The PDK used here is ASAP7 with modified .lib files: the timing, capacitance and power values were changed, while the .lef, .gds and wire RC files are unchanged. All results below are for the modified .lib, and differ from what the original PDK gives.

`src/rtl/mem_dma_copy.sv`:
```
// Bus initiator for a single-port word-addressed memory: sequential COPY (read/write
// alternation) and FILL (constant pattern) over a wrapping destination range.
module mem_dma_copy #(
   parameter int unsigned AW = 8,
   parameter int unsigned DW = 64,
   parameter int unsigned LW = 9   // must be >= AW+1 so a full 2^AW transfer fits
) (
   input  logic          clk,
   input  logic          rst,
   input  logic          start,
   input  logic          mode,
   input  logic [AW-1:0] src,
   input  logic [AW-1:0] dst,
   input  logic [LW-1:0] len,
   input  logic [DW-1:0] pattern,
   input  logic          abort,
   output logic          busy,
   output logic          done,
   output logic [LW-1:0] words_done,
   output logic [AW-1:0] mem_addr,
   output logic [DW-1:0] mem_write_data,
   output logic          mem_write_enable,
   input  logic [DW-1:0] mem_read_data
);

   typedef enum logic [2:0] {
      IDLE,
      RD,
      WR,
      FILL,
      DONE
   } state_t;

   state_t        state;
   state_t        state_next;
   logic [AW-1:0] src_cur;
   logic [AW-1:0] dst_cur;
   logic [LW-1:0] remaining;
   logic [DW-1:0] pattern_q;
   logic          last_word;
   logic          accept;

   assign accept    = (state == IDLE) && start;
   assign last_word = (remaining == LW'(1));

   always_ff @(posedge clk or posedge rst) begin
      if (rst) begin
         state <= IDLE;
      end else begin
         state <= state_next;
      end
   end

   always_comb begin
      state_next = state;
      unique case (state)
         IDLE: begin
            if (start) begin
               if (len == '0) begin
                  state_next = DONE;
               end else if (mode) begin
                  state_next = FILL;
               end else begin
                  state_next = RD;
               end
            end
         end
         RD: begin
            state_next = abort ? IDLE : WR;
         end
         WR: begin
            if (abort) begin
               state_next = IDLE;
            end else if (last_word) begin
               state_next = DONE;
            end else begin
               state_next = RD;
            end
         end
         FILL: begin
            if (abort) begin
               state_next = IDLE;
            end else if (last_word) begin
               state_next = DONE;
            end
         end
         DONE: begin
            state_next = IDLE;
         end
         default: begin
            state_next = IDLE;
         end
      endcase
   end

   // A write cycle always completes its counter updates, even when aborted.
   always_ff @(posedge clk or posedge rst) begin
      if (rst) begin
         src_cur    <= '0;
         dst_cur    <= '0;
         remaining  <= '0;
         pattern_q  <= '0;
         words_done <= '0;
      end else if (accept) begin
         src_cur    <= src;
         dst_cur    <= dst;
         remaining  <= len;
         pattern_q  <= pattern;
         words_done <= '0;
      end else if (state == WR) begin
         src_cur    <= src_cur + AW'(1);
         dst_cur    <= dst_cur + AW'(1);
         remaining  <= remaining - LW'(1);
         words_done <= words_done + LW'(1);
      end else if (state == FILL) begin
         dst_cur    <= dst_cur + AW'(1);
         remaining  <= remaining - LW'(1);
         words_done <= words_done + LW'(1);
      end
   end

   always_comb begin
      busy             = 1'b0;
      done             = 1'b0;
      mem_addr         = '0;
      mem_write_data   = '0;
      mem_write_enable = 1'b0;
      unique case (state)
         RD: begin
            busy     = 1'b1;
            mem_addr = src_cur;
         end
         WR: begin
            busy             = 1'b1;
            mem_addr         = dst_cur;
            mem_write_data   = mem_read_data;
            mem_write_enable = 1'b1;
         end
         FILL: begin
            busy             = 1'b1;
            mem_addr         = dst_cur;
            mem_write_data   = pattern_q;
            mem_write_enable = 1'b1;
         end
         DONE: begin
            done = 1'b1;
         end
         default: begin
         end
      endcase
   end

endmodule

```
`config.mk`:
```
export PLATFORM = asap7
export DESIGN_NAME = mem_dma_copy
export DESIGN_NICKNAME = d
export VERILOG_FILES = /design/src/rtl/mem_dma_copy.sv
export SDC_FILE = /design/constraint.sdc
export NUM_CORES = 1
export LEC_CHECK = 0
export ABC_AREA = 1
export ABC_CLOCK_PERIOD_IN_PS = 640
export BUFFER_PORTS_ARGS = -buffer_cell BUFx3_ASAP7_75t_R
export CORE_MARGIN = 1
export CORE_UTILIZATION = 58
export CORNER = TC
export DETAILED_ROUTE_END_ITERATION = 16
export GPL_ROUTABILITY_DRIVEN = 1
export PLACE_DENSITY = 0.89
export SYNTH_ARGS = -nofsm -noshare
export SYNTH_HDL_FRONTEND = slang
export SYNTH_SLANG_ARGS = --single-unit
export TC_NLDM_LIB_FILES = /design/modified/asap7sc7p5t_AO_RVT_TT_nldm_211120.lib /design/modified/asap7sc7p5t_INVBUF_RVT_TT_nldm_220122.lib /design/modified/asap7sc7p5t_OA_RVT_TT_nldm_211120.lib /design/modified/asap7sc7p5t_SIMPLE_RVT_TT_nldm_211120.lib /design/modified/asap7sc7p5t_SEQ_RVT_TT_nldm_220123.lib
```
`constraint.sdc`:
```
# times in ps, capacitances in fF
create_clock -name clk -period 640 [get_ports clk]
set_input_delay 96 -clock clk [delete_from_list [all_inputs] [get_ports clk]]
set_output_delay 96 -clock clk [all_outputs]
set_load 2 [all_outputs]
```
`asap7_excerpts/config.mk`:
```
# Some lines of asap7/config.mk
# The design's config.mk overrides what is set with ?=.
export DONT_USE_CELLS          = *x1p*_ASAP7* *xp*_ASAP7*
export DONT_USE_CELLS          += SDF* ICG*
export MIN_ROUTING_LAYER       ?= M2
export MIN_CLK_ROUTING_LAYER   ?= M4
export MAX_ROUTING_LAYER       ?= M7
```
`asap7_excerpts/tech.lef`:
```
# Some lines of asap7/lef/asap7_tech_1x_201209.lef
LAYER M2
  TYPE ROUTING ;
  DIRECTION HORIZONTAL ;
  WIDTH 0.018 ;
  PITCH 0.045 0.036 ;
END M2
LAYER M3
  TYPE ROUTING ;
  DIRECTION VERTICAL ;
  PITCH 0.036 ;
  WIDTH 0.018 ;
END M3
LAYER M4
  TYPE ROUTING ;
  DIRECTION HORIZONTAL ;
  PITCH 0.048 ;
  WIDTH 0.024 ;
END M4
LAYER M5
  TYPE ROUTING ;
  DIRECTION VERTICAL ;
  PITCH 0.048 ;
  WIDTH 0.024 ;
END M5
LAYER M6
  TYPE ROUTING ;
  DIRECTION HORIZONTAL ;
  PITCH 0.064 ;
  WIDTH 0.032 ;
END M6
LAYER M7
  TYPE ROUTING ;
  DIRECTION VERTICAL ;
  PITCH 0.064 ;
  WIDTH 0.032 ;
  TYPE ROUTING ;
  DIRECTION VERTICAL ;
END M7
# Some lines of asap7/lef/asap7sc7p5t_28_R_1x_220121a.lef
SITE asap7sc7p5t
  CLASS CORE ;
  SIZE 0.054 BY 0.270 ;
END asap7sc7p5t
```
`asap7_excerpts/setRC.tcl`:
```
# Some lines of asap7/setRC.tcl
# Resistance in kohm and capacitance in fF, per um of wire. Final timing uses extracted values instead.
set_layer_rc -layer M2 -resistance 4.62311E-02 -capacitance 1.84542E-01
set_layer_rc -layer M3 -resistance 3.63251E-02 -capacitance 1.53955E-01
set_layer_rc -layer M4 -resistance 2.03083E-02 -capacitance 1.89434E-01
set_layer_rc -layer M5 -resistance 1.93005E-02 -capacitance 1.71593E-01
set_layer_rc -layer M6 -resistance 1.18619E-02 -capacitance 1.76146E-01
set_layer_rc -layer M7 -resistance 1.25311E-02 -capacitance 1.47030E-01
set_wire_rc -signal -resistance 3.23151E-02 -capacitance 1.73323E-01
set_wire_rc -clock -resistance 5.13971E-02 -capacitance 1.44549E-01
```
`asap7_excerpts/modified/cells.lib`:
```
/* Modified .lib (not the original ASAP7 values) */
/* Excerpt of the modified library that the flow read. It holds, for a selection of cell families,
   the type with the most instances after synthesis of run 1. It also covers part of the worst setup
   path after synthesis of run 1. Delay tables are given for some arcs of that path, cut to the rows
   and columns near its slews and loads. Of an arc's conditions, only those that set its delay on
   the path are kept. The other tables are samples, cut to their first index points. All files have
   the units and conditions of the first. Other cells, attributes and tables are omitted. */
/* /design/modified/asap7sc7p5t_AO_RVT_TT_nldm_211120.lib (modified) */
library (asap7sc7p5t_AO_RVT_TT_nldm_211120) {
  delay_model : table_lookup;
  capacitive_load_unit (1,ff);
  leakage_power_unit : "1pW";
  time_unit : "1ps";
  voltage_unit : "1V";
  input_threshold_pct_fall : 50;
  input_threshold_pct_rise : 50;
  nom_voltage : 0.7;
  output_threshold_pct_fall : 50;
  output_threshold_pct_rise : 50;
  slew_lower_threshold_pct_fall : 10;
  slew_lower_threshold_pct_rise : 10;
  slew_upper_threshold_pct_fall : 90;
  slew_upper_threshold_pct_rise : 90;
  lu_table_template (delay_template_7x7_x1) {
    variable_1 : input_net_transition;
    variable_2 : total_output_net_capacitance;
  }
  power_lut_template (power_template_7x7_x1) {
    variable_1 : input_transition_time;
    variable_2 : total_output_net_capacitance;
  }
  cell (AOI22x1_ASAP7_75t_R) {
    area : 0.1458;
    leakage_power () {
      value : 141.074;
    }
    pin (Y) {
      direction : output;
      function : "(!A1 * !B1) + (!A1 * !B2) + (!A2 * !B1) + (!A2 * !B2)";
      timing () {
        related_pin : "A1";
        timing_sense : negative_unate;
        timing_type : combinational;
        when : "(A2 * !B1 * B2)";
        cell_rise (delay_template_7x7_x1) {
          index_1 ("10, 20, 40");
          index_2 ("0.72, 1.44");
          values ( \
            "13.1978, 15.9539", \
            "16.4322, 19.208", \
            "21.4743, 25.0607" \
          );
        }
      }
      internal_power () {
        related_pin : "B2";
        when : "(!A1 * !A2 * B1)";
        rise_power (power_template_7x7_x1) {
          index_1 ("5, 10");
          index_2 ("0.72, 1.44, 2.88");
          values ( \
            "0.370082, 0.373574, 0.376707", \
            "0.362961, 0.367282, 0.371828" \
          );
        }
      }
    }
    pin (A1) {
      direction : input;
      capacitance : 0.707025;
    }
    pin (A2) {
      direction : input;
      capacitance : 0.79561;
    }
    pin (B1) {
      direction : input;
      capacitance : 0.64512;
    }
    pin (B2) {
      direction : input;
      capacitance : 0.740091;
    }
  }
}
/* /design/modified/asap7sc7p5t_INVBUF_RVT_TT_nldm_220122.lib (modified) */
library (asap7sc7p5t_INVBUF_RVT_TT_nldm_211120) {
  lu_table_template (delay_template_7x7_x1) {
    variable_1 : input_net_transition;
    variable_2 : total_output_net_capacitance;
  }
  cell (BUFx2_ASAP7_75t_R) {
    area : 0.0729;
    leakage_power () {
      value : 96.8625;
    }
    pin (Y) {
      direction : output;
      function : "A";
    }
    pin (A) {
      direction : input;
      capacitance : 0.352624;
    }
  }
  cell (BUFx6f_ASAP7_75t_R) {
    area : 0.1458;
    pin (Y) {
      direction : output;
      function : "A";
      timing () {
        related_pin : "A";
        timing_sense : positive_unate;
        timing_type : combinational;
        cell_fall (delay_template_7x7_x1) {
          index_1 ("20, 40");
          index_2 ("2.88, 5.76, 11.52, 23.04");
          values ( \
            "19.5596, 21.6006, 25.067, 31.236", \
            "25.0918, 27.2341, 30.8209, 37.0406" \
          );
        }
      }
    }
    pin (A) {
      direction : input;
      capacitance : 0.793894;
    }
  }
  cell (INVx1_ASAP7_75t_R) {
    area : 0.04374;
    leakage_power () {
      value : 34.2764;
    }
    pin (Y) {
      direction : output;
      function : "!A";
    }
    pin (A) {
      direction : input;
      capacitance : 0.483544;
    }
  }
  cell (INVx3_ASAP7_75t_R) {
    area : 0.0729;
    pin (Y) {
      direction : output;
      function : "!A";
      timing () {
        related_pin : "A";
        timing_sense : negative_unate;
        timing_type : combinational;
        cell_rise (delay_template_7x7_x1) {
          index_1 ("40, 80");
          index_2 ("2.88, 5.76");
          values ( \
            "15.5451, 21.116", \
            "21.0181, 28.674" \
          );
        }
      }
    }
    pin (A) {
      direction : input;
      capacitance : 1.37815;
    }
  }
}
/* /design/modified/asap7sc7p5t_OA_RVT_TT_nldm_211120.lib (modified) */
library (asap7sc7p5t_OA_RVT_TT_nldm_211120) {
  lu_table_template (delay_template_7x7_x1) {
    variable_1 : input_net_transition;
    variable_2 : total_output_net_capacitance;
  }
  cell (OAI21x1_ASAP7_75t_R) {
    area : 0.11664;
    leakage_power () {
      value : 154.094;
    }
    pin (Y) {
      direction : output;
      function : "(!A1 * !A2) + (!B)";
      timing () {
        related_pin : "A1";
        timing_sense : negative_unate;
        timing_type : combinational;
        cell_rise (delay_template_7x7_x1) {
          index_1 ("5, 10");
          index_2 ("0.72, 1.44, 2.88");
          values ( \
            "8.16196, 10.4133, 14.8814", \
            "9.36039, 11.6343, 16.1306" \
          );
        }
      }
    }
    pin (A1) {
      direction : input;
      capacitance : 1.02341;
    }
    pin (A2) {
      direction : input;
      capacitance : 0.876297;
    }
    pin (B) {
      direction : input;
      capacitance : 1.15063;
    }
  }
}
/* /design/modified/asap7sc7p5t_SIMPLE_RVT_TT_nldm_211120.lib (modified) */
library (asap7sc7p5t_SIMPLE_RVT_TT_nldm_211120) {
  lu_table_template (delay_template_7x7_x1) {
    variable_1 : input_net_transition;
    variable_2 : total_output_net_capacitance;
  }
  power_lut_template (power_template_7x7_x1) {
    variable_1 : input_transition_time;
    variable_2 : total_output_net_capacitance;
  }
  cell (AND2x2_ASAP7_75t_R) {
    area : 0.08748;
    leakage_power () {
      value : 157.275;
    }
    pin (Y) {
      direction : output;
      function : "(A * B)";
      timing () {
        related_pin : "A";
        timing_sense : positive_unate;
        timing_type : combinational;
        cell_rise (delay_template_7x7_x1) {
          index_1 ("5, 10, 20");
          index_2 ("1.44, 2.88, 5.76");
          values ( \
            "27.8627, 33.0005, 41.9271", \
            "29.5995, 34.7218, 43.6827", \
            "32.9096, 38.0232, 46.9612" \
          );
        }
      }
    }
    pin (A) {
      direction : input;
      capacitance : 0.357661;
    }
    pin (B) {
      direction : input;
      capacitance : 0.389478;
    }
  }
  cell (NAND2x1_ASAP7_75t_R) {
    area : 0.08748;
    leakage_power () {
      value : 112.22;
    }
    pin (Y) {
      direction : output;
      function : "(!A) + (!B)";
      timing () {
        related_pin : "A";
        timing_sense : negative_unate;
        timing_type : combinational;
        cell_rise (delay_template_7x7_x1) {
          index_1 ("5, 10, 20");
          index_2 ("0.72, 1.44");
          values ( \
            "14.0091, 18.0108", \
            "16.3249, 20.4579", \
            "21.2634, 25.3186" \
          );
        }
      }
    }
    pin (A) {
      direction : input;
      capacitance : 0.693128;
    }
    pin (B) {
      direction : input;
      capacitance : 0.693232;
    }
  }
  cell (NOR2x1_ASAP7_75t_R) {
    area : 0.08748;
    leakage_power () {
      value : 62.3677;
    }
    pin (Y) {
      direction : output;
      function : "(!A * !B)";
      internal_power () {
        related_pin : "B";
        rise_power (power_template_7x7_x1) {
          index_1 ("5, 10, 20");
          index_2 ("0.72, 1.44, 2.88");
          values ( \
            "0.291944, 0.297665, 0.301777", \
            "0.282688, 0.291492, 0.293934", \
            "0.276333, 0.281024, 0.286236" \
          );
        }
      }
    }
    pin (A) {
      direction : input;
      capacitance : 0.741006;
    }
    pin (B) {
      direction : input;
      capacitance : 0.752713;
    }
  }
  cell (NOR2x2_ASAP7_75t_R) {
    area : 0.1458;
    pin (Y) {
      direction : output;
      function : "(!A * !B)";
      timing () {
        related_pin : "B";
        timing_sense : negative_unate;
        timing_type : combinational;
        cell_fall (delay_template_7x7_x1) {
          index_1 ("5, 10, 20, 40");
          index_2 ("1.44, 2.88, 5.76, 11.52, 23.04");
          values ( \
            "5.83546, 7.71286, 11.4166, 18.6738, 33.1302", \
            "7.06403, 8.95479, 12.7053, 20.0056, 34.478", \
            "9.08893, 11.5076, 15.4128, 22.6673, 37.1182", \
            "11.8719, 15.201, 20.284, 28.1878, 42.5741" \
          );
        }
      }
    }
    pin (A) {
      direction : input;
      capacitance : 1.42878;
    }
    pin (B) {
      direction : input;
      capacitance : 1.51761;
    }
  }
  cell (OR3x1_ASAP7_75t_R) {
    area : 0.08748;
    leakage_power () {
      value : 85.9443;
    }
    pin (Y) {
      direction : output;
      function : "(A) + (B) + (C)";
      timing () {
        related_pin : "A";
        timing_sense : positive_unate;
        timing_type : combinational;
        cell_rise (delay_template_7x7_x1) {
          index_1 ("5, 10, 20");
          index_2 ("0.72, 1.44");
          values ( \
            "13.8369, 17.0196", \
            "15.5796, 18.7563", \
            "18.5696, 21.754" \
          );
        }
      }
    }
    pin (A) {
      direction : input;
      capacitance : 0.473207;
    }
    pin (B) {
      direction : input;
      capacitance : 0.44245;
    }
    pin (C) {
      direction : input;
      capacitance : 0.442678;
    }
  }
  cell (TIEHIx1_ASAP7_75t_R) {
    area : 0.04374;
    leakage_power () {
      value : 0.876833;
    }
    pin (H) {
      direction : output;
      function : "1";
    }
  }
  cell (XOR2x2_ASAP7_75t_R) {
    area : 0.16038;
    leakage_power () {
      value : 198.615;
    }
    pin (Y) {
      direction : output;
      function : "(A * !B) + (!A * B)";
      timing () {
        related_pin : "A";
        timing_sense : positive_unate;
        timing_type : combinational;
        when : "!B";
        cell_rise (delay_template_7x7_x1) {
          index_1 ("5, 10, 20");
          index_2 ("1.44, 2.88, 5.76");
          values ( \
            "19.2618, 22.5285, 28.1271", \
            "20.2705, 23.5349, 29.1334", \
            "22.1408, 25.39, 30.969" \
          );
        }
      }
    }
    pin (A) {
      direction : input;
      capacitance : 0.837962;
    }
    pin (B) {
      direction : input;
      capacitance : 0.884548;
    }
  }
}
/* /design/modified/asap7sc7p5t_SEQ_RVT_TT_nldm_220123.lib (modified) */
library (asap7sc7p5t_SEQ_RVT_TT_nldm_220123) {
  lu_table_template (delay_template_7x7) {
    variable_1 : input_net_transition;
    variable_2 : total_output_net_capacitance;
  }
  power_lut_template (passive_power_template_7x1) {
    variable_1 : input_transition_time;
  }
  cell (DFFASRHQNx1_ASAP7_75t_R) {
    area : 0.37908;
    leakage_power () {
      value : 403.977;
    }
    pin (QN) {
      direction : output;
      function : "IQN";
      timing () {
        related_pin : "CLK";
        timing_sense : non_unate;
        timing_type : rising_edge;
        cell_fall (delay_template_7x7) {
          index_1 ("5, 10");
          index_2 ("1.44, 2.88, 5.76");
          values ( \
            "63.365, 73.2655, 87.9034", \
            "65.2451, 75.1505, 89.7882" \
          );
        }
      }
    }
    pin (CLK) {
      direction : input;
      capacitance : 0.435125;
      internal_power () {
        when : "(!D * !RESETN * !SETN * !QN)";
        rise_power (passive_power_template_7x1) {
          index_1 ("5, 10, 20");
          values ( \
            "0.315077, 0.311647, 0.305889" \
          );
        }
      }
    }
    pin (D) {
      direction : input;
      capacitance : 0.527978;
    }
    pin (RESETN) {
      direction : input;
      capacitance : 0.695403;
    }
    pin (SETN) {
      direction : input;
      capacitance : 1.01468;
    }
    ff (IQN,IQNN) {
      clear : "!SETN";
      clocked_on : "CLK";
      next_state : "!D";
      preset : "!RESETN";
    }
  }
}
```
The following results are with the modified .lib, not the original.
; After elaboration in Yosys (flattened, before gate mapping)
; Index checks and enable logic that the tools add are counted.
[totals]
wordCells = 50
reg_bits = 101
inputBits = 158
out_inout_bits = 84
[classes]
n_eq_ne = 7
n_mux = 25
reduce_logical = 8
add_sub_neg = 4
[op_table]
columns = op, n
row1 = 64-bit case mux with 2 select lines, 1
row2 = 9-bit 2-to-1 mux, 6
row3 = 8-bit 2-to-1 mux, 5
row4 = 3-bit 2-to-1 mux, 6
row5 = "8-bit by 1-bit adder with 8-bit output, second input constant", 2
row6 = 8-bit case mux with 2 select lines, 1
row7 = 3-bit case mux with 4 select lines, 1
row8 = "9-bit by 1-bit adder with 9-bit output, second input constant", 1
row9 = "9-bit by 1-bit == test with 1-bit output, second input constant", 1
row10 = 9-bit logical NOT, 1
row11 = "9-bit by 1-bit subtractor with 9-bit output, second input constant", 1
row12 = "3-bit by 2-bit == test with 1-bit output, second input constant", 2
row13 = 2-bit 2-to-1 mux, 2
row14 = "3-bit by 1-bit == test with 1-bit output, second input constant", 1
row15 = "3-bit == test, second input constant", 1
row16 = 3-bit logical NOT, 1
row17 = 1-bit 2-to-1 mux, 3
row18 = "3-bit != test, second input constant", 1
row19 = 3-bit nonzero test, 1
row20 = 3-bit OR reduction, 1
row21 = "2-bit != test, second input constant", 1
row22 = 2-bit AND reduction, 1
row23 = 2-bit nonzero test, 1
row24 = 2-bit OR reduction, 1
row25 = 1-bit logical AND, 1

; Logic depth before layout (Yosys ltp)
; Gate-level depths: netlist of run 1.
[depth]
depth_word = 4
ltp_mapped = 11
depth_no_buf = 10

; Worst setup path before layout of run 1
; Ideal clock, no wire load.
[synth_timing]
kind = register to output
from = register state[2]
to = output port mem_write_data[56]
stages_incl_launch_ff = 9
slack_ps = 344.2
n_path_buf = 2
t_required_ps = 544.0
arrival_ps = 199.8
cell_sequence = DFFASRHQNx1 > INVx3 > NOR2x2 > INVx2 > BUFx6f > NOR2x2 > BUFx6f > AOI22x1 > INVx1
[synth_via]
elab_chain_len = 2
elab_cells_between_ends = 3
classes_between = eq/ne: 2 / mux: 1
[synth_lines]
columns = element, line_no
row1 = from (decl), 34  ; state_t state;
row2 = from (signal assigned), 50  ; state <= state_next;
row3 = 3-bit by 2-bit == test with 1-bit output, 128  ; unique case (state)
row4 = 64-bit case mux with 2 select lines (*), 128
row5 = to (decl), 21  ; output logic [DW-1:0] mem_write_data,
; Mark *: on every way between the ends. The rest lies on a longest branch, timed or not.

; Worst setup path in the final report of run 1
[layout_timing]
from = register state[2]
to = output port mem_write_data[31]
; Same word-level chain as after synthesis.

; The excerpt's cells in the synthesized netlist of run 1
[synth_cell_usage]
columns = cell_type, n, area_um2
row1 = INVx1, 214, 9.360
row2 = NOR2x1, 128, 11.197
row3 = DFFASRHQNx1, 101, 38.287
row4 = AOI22x1, 78, 11.372
row5 = BUFx2, 67, 4.884
row6 = OAI21x1, 22, 2.566
row7 = BUFx6f, 15, 2.187
row8 = NAND2x1, 10, 0.875
row9 = XOR2x2, 7, 1.123
row10 = AND2x2, 6, 0.525
row11 = NOR2x2, 3, 0.437
row12 = OR3x1, 1, 0.087
row13 = INVx3, 1, 0.073
row14 = TIEHIx1, 1, 0.044
row15 = types not in the excerpt (17), 164, 17.744
row16 = all cells, 818, 100.762

; Worst setup path after synthesis of run 1, arc by arc
; Ideal clock, no wire load.
[synth_path_start]
kind = register to output
launch_clock_arrival_ps = 0.0
[synth_arcs]
columns = cell_type, pins, edge_in_out, input_transition_ps, output_load_fF, arc_delay_ps
row1 = DFFASRHQNx1, CLK -> QN, rise -> fall, 0.0, 2.88, 71.4
row2 = INVx3, A -> Y, fall -> rise, 41.6, 5.10, 20.1
row3 = NOR2x2, B -> Y, rise -> fall, 23.0, 3.55, 13.0
row4 = INVx2, A -> Y, fall -> rise, 21.2, 1.55, 10.5
row5 = BUFx6f, A -> Y, rise -> rise, 11.5, 7.80, 19.2
row6 = NOR2x2, B -> Y, rise -> fall, 14.5, 7.10, 15.6
row7 = BUFx6f, A -> Y, fall -> fall, 25.7, 7.55, 24.3
row8 = AOI22x1, A1 -> Y, fall -> rise, 12.5, 0.48, 13.1
row9 = INVx1, A -> Y, rise -> fall, 15.6, 2.00, 12.6
[synth_capture]
arrival_ps = 199.8
t_required_ps = 544.0
slack_ps = 344.2

The following results are with the modified .lib, not the original.
==> results of run 1 <==
critical path: stages, from the launching register on:
cell and delay, ps:
DFFASRHQNx1 83, INVx3 21, NOR2x2 21, INVx2 48
NOR2x1 76, BUFx6f 52, AOI22x1 23, INVx1 12
BUFx3 19
placed cells by master (no fill, tap or decap), types with 6 or more instances in the layout:
cell         count
OAI21x1         22
TIEHIx1        101
OAI22x1          6
DFFASRHQNx1    101
BUFx3          241
INVx1          213
NAND2x1         10
AOI22x1         78
NOR2x1         128
AOI21x1         12
NOR3x1          22
AND2x2           6
OA21x2           6
BUFx4            9
AO21x1          73
XOR2x2           7
layer usage:
metal	global-route usage	vias to the layer above	share of wire
M4	0.0504	149	0.14
M5	0.0522	0	0.076
M1	-	2843	-
M2	0.241	3853	0.33
M3	0.216	529	0.46
M7	0	-	0
M6	0	0	0
area by class of cell:
type,count,share of cell area
clock buffer,10,0.00853
tie,101,0.0364
timing repair buffer,244,0.177
multi-input combinational,386,0.353
inverter,219,0.0800
clock inverter,6,0.00625
tap,96,0.0231
sequential,101,0.315
flip-flops by register name, summed over array words and instances (netlist names):
signal,cells
dst_cur,8
pattern_q,64
state,3
remaining,9
words_done,9
src_cur,8
power breakdown:
part / leakage, nW / switching [mW] / internal (mW)
combinational: 52.5 / 0.305 / 0.297
sequential: 23.9 / 0.0654 / 0.358
clock: 1.30 / 0.0601 / 0.0322
total: 77.7 / 0.431 / 0.688
cell families (layout without fill, tap and decap cells):
kind of cell | Yosys count | in the layout | synth area share
xor+xnor | 7 | 7 | 0.0111
compound gates | 206 | 206 | 0.244
other cells | 1 | 101 | 0.000434
flops | 101 | 101 | 0.380
buf+inv | 330 | 479 | 0.194
simple gates | 173 | 173 | 0.170
worst min-delay path by stage:
stage / from / to / slack, ps / cells after the start
after floorplan: remaining[7] / remaining[7] / 55 / 1
after global placement: remaining[7] / remaining[7] / 57 / 1
after detailed placement: remaining[7] / remaining[7] / 57 / 1
after CTS: src[4] / src_cur[4] / 43 / 3
after global routing: src[4] / src_cur[4] / 39 / 3
final: src[4] / src_cur[4] / 45 / 3
stage by stage:
step | setup slack, ps | hold WS, ps
2_1_floorplan | 320 | 55.1
3_3_place_gp | 191 | 57.3
3_5_place_dp | 181 | 57.3
4_1_cts | 118 | 43.2
5_1_grt | 86.8 | 39.4
6_report | 108 | 45.1
==> impl_metrics.py, run 1 <==
metrics = {
    "status": {
        "outcome": "finished with violations",
        "violations": "max-slew violations",
    },
    "global_routing": {
        "grt_max_degree": 158,
        "grt_pass1_vias": 7185,
        "grt_usage": 0.113,
        "grt_overflow": 0,
        "grt_pass1_wl_um": 3390,
    },
    "route": {
        "routed_wirelength_um": 2110,
        "drt-m2-wl_um": 690,
        "wl_m4_um": 295,
        "wl_per_cell_um": 1.82,
        "wl_m3_um": 967,
        "vias": 7374,
        "drtIter0Drc": 250,
        "drcViolationCount": 0,
        "dr.pass1.iters": 3,
        "via_per_inst": 6.34,
        "postRouteAntennaNets": 0,
    },
    "floorplan": {
        "initial_core_util": 0.593,
        "core_um2": 170,
        "ios": 242,
        "num_rows": 48,
        "die_area_um2": 230,
        "die_h_um": 15.2,
        "die_w_um": 15.2,
    },
    "setup_path": {
        "end_kind": "output port",
        "cp.required_ps": 544,
        "regToRegSetupSlack_ps": 205,
        "crit_arrival_ps": 436,
        "worst-r2r-cell-count": 8,
        "endpoint": "mem_write_data[31]",
        "worst-path-max-fanout": 38,
        "reg2reg_to": "remaining[7]",
        "crit_path_start": "state[2]",
        "worst-setup-path-type": "reg -> out",
        "crit_path_start_kind": "flop",
        "reg2reg_from": "state[1]",
    },
    "logic_synthesis": {
        "yosysSeqAreaShare": 0.380,
        "ys.warnings.count": 1,
        "synth_flop_cell": "DFFASRHQNx1",
        "synth.cell_area_um2": 101,
        "synthDistinctLibCells": 31,
        "yosysMostFrequentCell": "INVx1",
        "synth_top_area_share": 0.380,
        "synth_top_area_cell": "DFFASRHQNx1",
        "synth_area_leaders": "DFFASRHQNx1 38%, AOI22x1 11%, NOR2x1 11%",
        "syn_inst": 818,
        "ys_ff_latch": 101,
        "async_reset_ff_frac": 1.00,
        "synthTopCellsByCount": "214 x INVx1, 128 x NOR2x1, 101 x DFFASRHQNx1",
        "synth.avg_cell_area_um2": 0.123,
    },
    "clocking": {
        "cts-root-buf": "BUFx4",
        "cts_max_level": 3,
        "cts_tree": "built",
        "clock_sinks": 101,
        "cts_setup_buffers": 0,
        "clock_latency_ps": 58,
        "clk_pin_slew_ps": 27,
        "cts_buffers": 9,
        "cts_hold_buffers": 0,
        "cts_max_path_buffers": 2,
        "ctsResizeCount": 0,
    },
    "layout": {
        "drive_above_1_share": 0.273,
        "final_design_area_no_fill_um2": 121,
        "final_nets": 1220,
        "areaGrowthSynthToFinish_pct": 20.4,
        "fillers": 910,
        "multiInputGateArea_um2": 42.8,
        "finalNonFillerCells": 1163,
        "seq_area_um2": 38.3,
        "diodes": 0,
        "final_util": 0.714,
    },
    "hold_path": {
        "holdCritPathClass": "in -> reg",
    },
    "pwr": {
        "total_power_mw": 1.12,
        "p_leak_nw": 77.7,
        "ir_drop_v": 0.00341,
        "power.density_nw_per_um2": 9220,
    },
    "timing": {
        "finalHoldViolCount": 0,
        "fin_setup_tns_ps": 0,
        "clock_skew_ps": 4.45,
        "tightestPinTransition_ps": 358,
        "fin_crit_ps": 532,
        "fmax_ghz": 1.88,
        "final_max_slew_viol_count": 62,
        "fin_crit_sh": 0.831,
        "setup_viol": 0,
        "rsz0062_at_grt": "false",
        "max_slew_margin": -0.120,
    },
    "flow_run": {
        "drv_cap": 0,
    },
    "placement": {
        "globalplace.congestion": 0.582,
        "placed_area_um2": 120,
        "io_buffers": 241,
        "placed_cells": 1147,
        "place_hpwl_um": 1640,
    },
}
No activity file was read; power rests on OpenSTA's default activity.
==> inputs of run 2 (changes only) <==
--- a/config.mk
+++ b/config.mk
@@ -5,15 +5,15 @@
 export SDC_FILE = /design/constraint.sdc
 export NUM_CORES = 1
 export LEC_CHECK = 0
-export ABC_AREA = 1
-export ABC_CLOCK_PERIOD_IN_PS = 640
+export ABC_AREA = 0
+export ABC_CLOCK_PERIOD_IN_PS = 555
 export BUFFER_PORTS_ARGS = -buffer_cell BUFx3_ASAP7_75t_R
 export CORE_MARGIN = 1
-export CORE_UTILIZATION = 58
+export CORE_UTILIZATION = 53
 export CORNER = TC
 export DETAILED_ROUTE_END_ITERATION = 16
 export GPL_ROUTABILITY_DRIVEN = 1
-export PLACE_DENSITY = 0.89
+export PLACE_DENSITY = 0.83
 export SYNTH_ARGS = -nofsm -noshare
 export SYNTH_HDL_FRONTEND = slang
 export SYNTH_SLANG_ARGS = --single-unit
==> constraint.sdc (replaced) <==
# times in ps, capacitances in fF
create_clock -name clk -period 555 [get_ports clk]
set_input_delay 83.25 -clock clk [delete_from_list [all_inputs] [get_ports clk]]
set_output_delay 83.25 -clock clk [all_outputs]
set_load 2 [all_outputs]
The following results are with the modified .lib, not the original.
==> impl_metrics.py, run 2 <==
metrics = {
    "logic_synthesis": {
        "ys_ff_latch": 101,
        "synth.cell_area_um2": 93.8,
        "synthDistinctLibCells": 37,
        "synth_area_leaders": "DFFASRHQNx1 41%, NAND2x1 13%, BUFx2 11%",
        "synth_flop_cell": "DFFASRHQNx1",
        "synth_top_area_share": 0.408,
        "async_reset_ff_frac": 1.00,
        "ys.warnings.count": 1,
        "synthTopCellsByCount": "137 x BUFx2, 136 x NAND2x1, 101 x DFFASRHQNx1",
        "synth.avg_cell_area_um2": 0.134,
        "synth_top_area_cell": "DFFASRHQNx1",
        "yosysMostFrequentCell": "BUFx2",
        "syn_inst": 700,
        "yosysSeqAreaShare": 0.408,
    },
    "global_routing": {
        "grt_overflow": 0,
        "grt_pass1_vias": 6544,
        "grt_usage": 0.108,
        "grt_pass1_wl_um": 3240,
        "grt_max_degree": 102,
    },
    "timing": {
        "final_max_slew_viol_count": 0,
        "finalHoldViolCount": 0,
        "fin_setup_tns_ps": 0,
        "setup_viol": 0,
        "tightestPinTransition_ps": 202,
        "rsz0062_at_grt": "false",
        "fmax_ghz": 2.04,
        "fin_crit_sh": 0.884,
        "fin_crit_ps": 490,
        "clock_skew_ps": 4.11,
        "setup_slack_ps": 64.5,
        "max_slew_margin": 0.368,
    },
    "clocking": {
        "cts-root-buf": "BUFx4",
        "ctsResizeCount": 0,
        "cts_hold_buffers": 0,
        "cts_buffers": 9,
        "clk_pin_slew_ps": 28,
        "cts_setup_buffers": 0,
        "cts_max_level": 3,
        "cts_max_path_buffers": 2,
        "cts_tree": "built",
        "clock_sinks": 101,
        "clock_latency_ps": 58,
    },
    "pwr": {
        "p_leak_nw": 86.1,
        "power.density_nw_per_um2": 11200,
        "ir_drop_v": 0.00433,
    },
    "placement": {
        "globalplace.congestion": 0.579,
        "io_buffers": 241,
        "pre_cts_slack_ps": 142,
        "place_hpwl_um": 1560,
    },
    "route": {
        "drtIter0Drc": 218,
        "wl_per_cell_um": 2.06,
        "drcViolationCount": 0,
        "via_per_inst": 7.02,
        "routed_wirelength_um": 2080,
        "vias": 7084,
        "postRouteAntennaNets": 0,
        "dr.pass1.iters": 4,
    },
    "setup_path": {
        "crit_path_start": "state[2]",
        "crit_path_start_kind": "flop",
        "crit_arrival_ps": 407,
        "reg2reg_from": "state[2]",
        "end_kind": "output port",
        "cp.required_ps": 472,
        "worst-setup-path-type": "reg -> out",
        "worst-path-max-fanout": 82,
        "regToRegSetupSlack_ps": 168,
    },
    "hold_path": {
        "hold_start": "pattern[55]",
        "holdCritPathClass": "in -> reg",
    },
    "floorplan": {
        "die_h_um": 15.3,
        "initial_core_util": 0.547,
        "die_area_um2": 234,
        "num_rows": 48,
        "die_w_um": 15.3,
        "core_um2": 171,
        "ios": 242,
    },
    "layout": {
        "fillers": 954,
        "largest_reg_flops": 64,
        "reg_top3": "pattern_q (64), remaining (9), words_done (9)",
        "final_cell_mix": "241 x BUFx3, 136 x NAND2x1, 101 x DFFASRHQNx1, 101 x TIEHIx1, 69 x OA211x2",
        "top_register": "pattern_q",
        "final_nets": 1066,
        "areaGrowthSynthToFinish_pct": 21.0,
        "drive_above_1_share": 0.471,
        "final_common_cell": "BUFx3",
        "diodes": 0,
        "final_util": 0.662,
    },
    "status": {
        "outcome": "completed",
    },
    "flow_run": {
        "drv_cap": 0,
    },
}
-- run 2: cell types whose count changed after synthesis, sizes merged, moves of 58 or more --
cell	previous run	this run
INV	219	36
AO21	73	15
OA211	1	69
NAND2	11	136
AOI22	78	1
NOR2	131	10
OA21	6	67
-- run 2: final cells by class --
type | count | area, um2 | area share
clock inverters | 6 | 0.744 | 0.00655
well taps | 96 | 2.80 | 0.0247
clock buffers | 10 | 1.04 | 0.00912
tie cells | 101 | 4.42 | 0.0389
repair buffers | 248 | 22.1 | 0.195
inverters | 36 | 1.66 | 0.0146
flip-flops and latches | 101 | 38.3 | 0.337
multi-input cells | 411 | 42.5 | 0.374
-- run 2: report_power, final --
part,switching [mW],internal (mW)
clock network,0.0697,0.0369
registers,0.0844,0.419
logic,0.277,0.386
total,0.431,0.841
-- run 2: worst paths after layout --
path	cells past startpoint	end
max	5	mem_write_data[46]
max reg2reg	5	pattern_q[11]
min	2	pattern_q[55]
min in group asynchronous	3	pattern_q[33]
min reg2reg	2	pattern_q[28]
max in group asynchronous	3	pattern_q[36]
-- run 2: critical path, cell delays in order, from the launching register on --
cell and delay, ps:
DFFASRHQNx1 105, NAND2x1 43, BUFx6f 30, INVx2 65
OA211x2 64, BUFx3 19
-- run 2: kinds of logic after synthesis --
family | Yosys count | share of synthesized area
AOI/OAI and AO/OA | 189 | 0.230
xor gates and xnor gates | 6 | 0.0103
buffers and inverters | 187 | 0.138
DFF | 101 | 0.408
other | 1 | 0.000466
and+or+nand+nor | 216 | 0.213
-- run 2: metrics by stage --
stage | instance area, um2 | hold WS (ps) | total power [mW] | cells
6_report | 114 | 33.2 | 1.27 | 1009
5_1_grt | 114 | 27.4 | 1.32 | 1009
4_1_cts | 114 | 32.2 | 1.27 | 1009
3_5_place_dp | 112 | 73.1 | 1.17 | 993
3_3_place_gp | 112 | 72.3 | 1.16 | 993
2_1_floorplan | 98.2 | 70.7 | 1.10 | 800
-- run 2: metal layers --
metal	vias to the layer above	GRT usage	wire length, um
M7	-	0	0
M6	0	0	0
M5	0	0.0475	146
M4	131	0.0587	317
M3	549	0.195	920
M2	3776	0.235	694
M1	2628	-	-
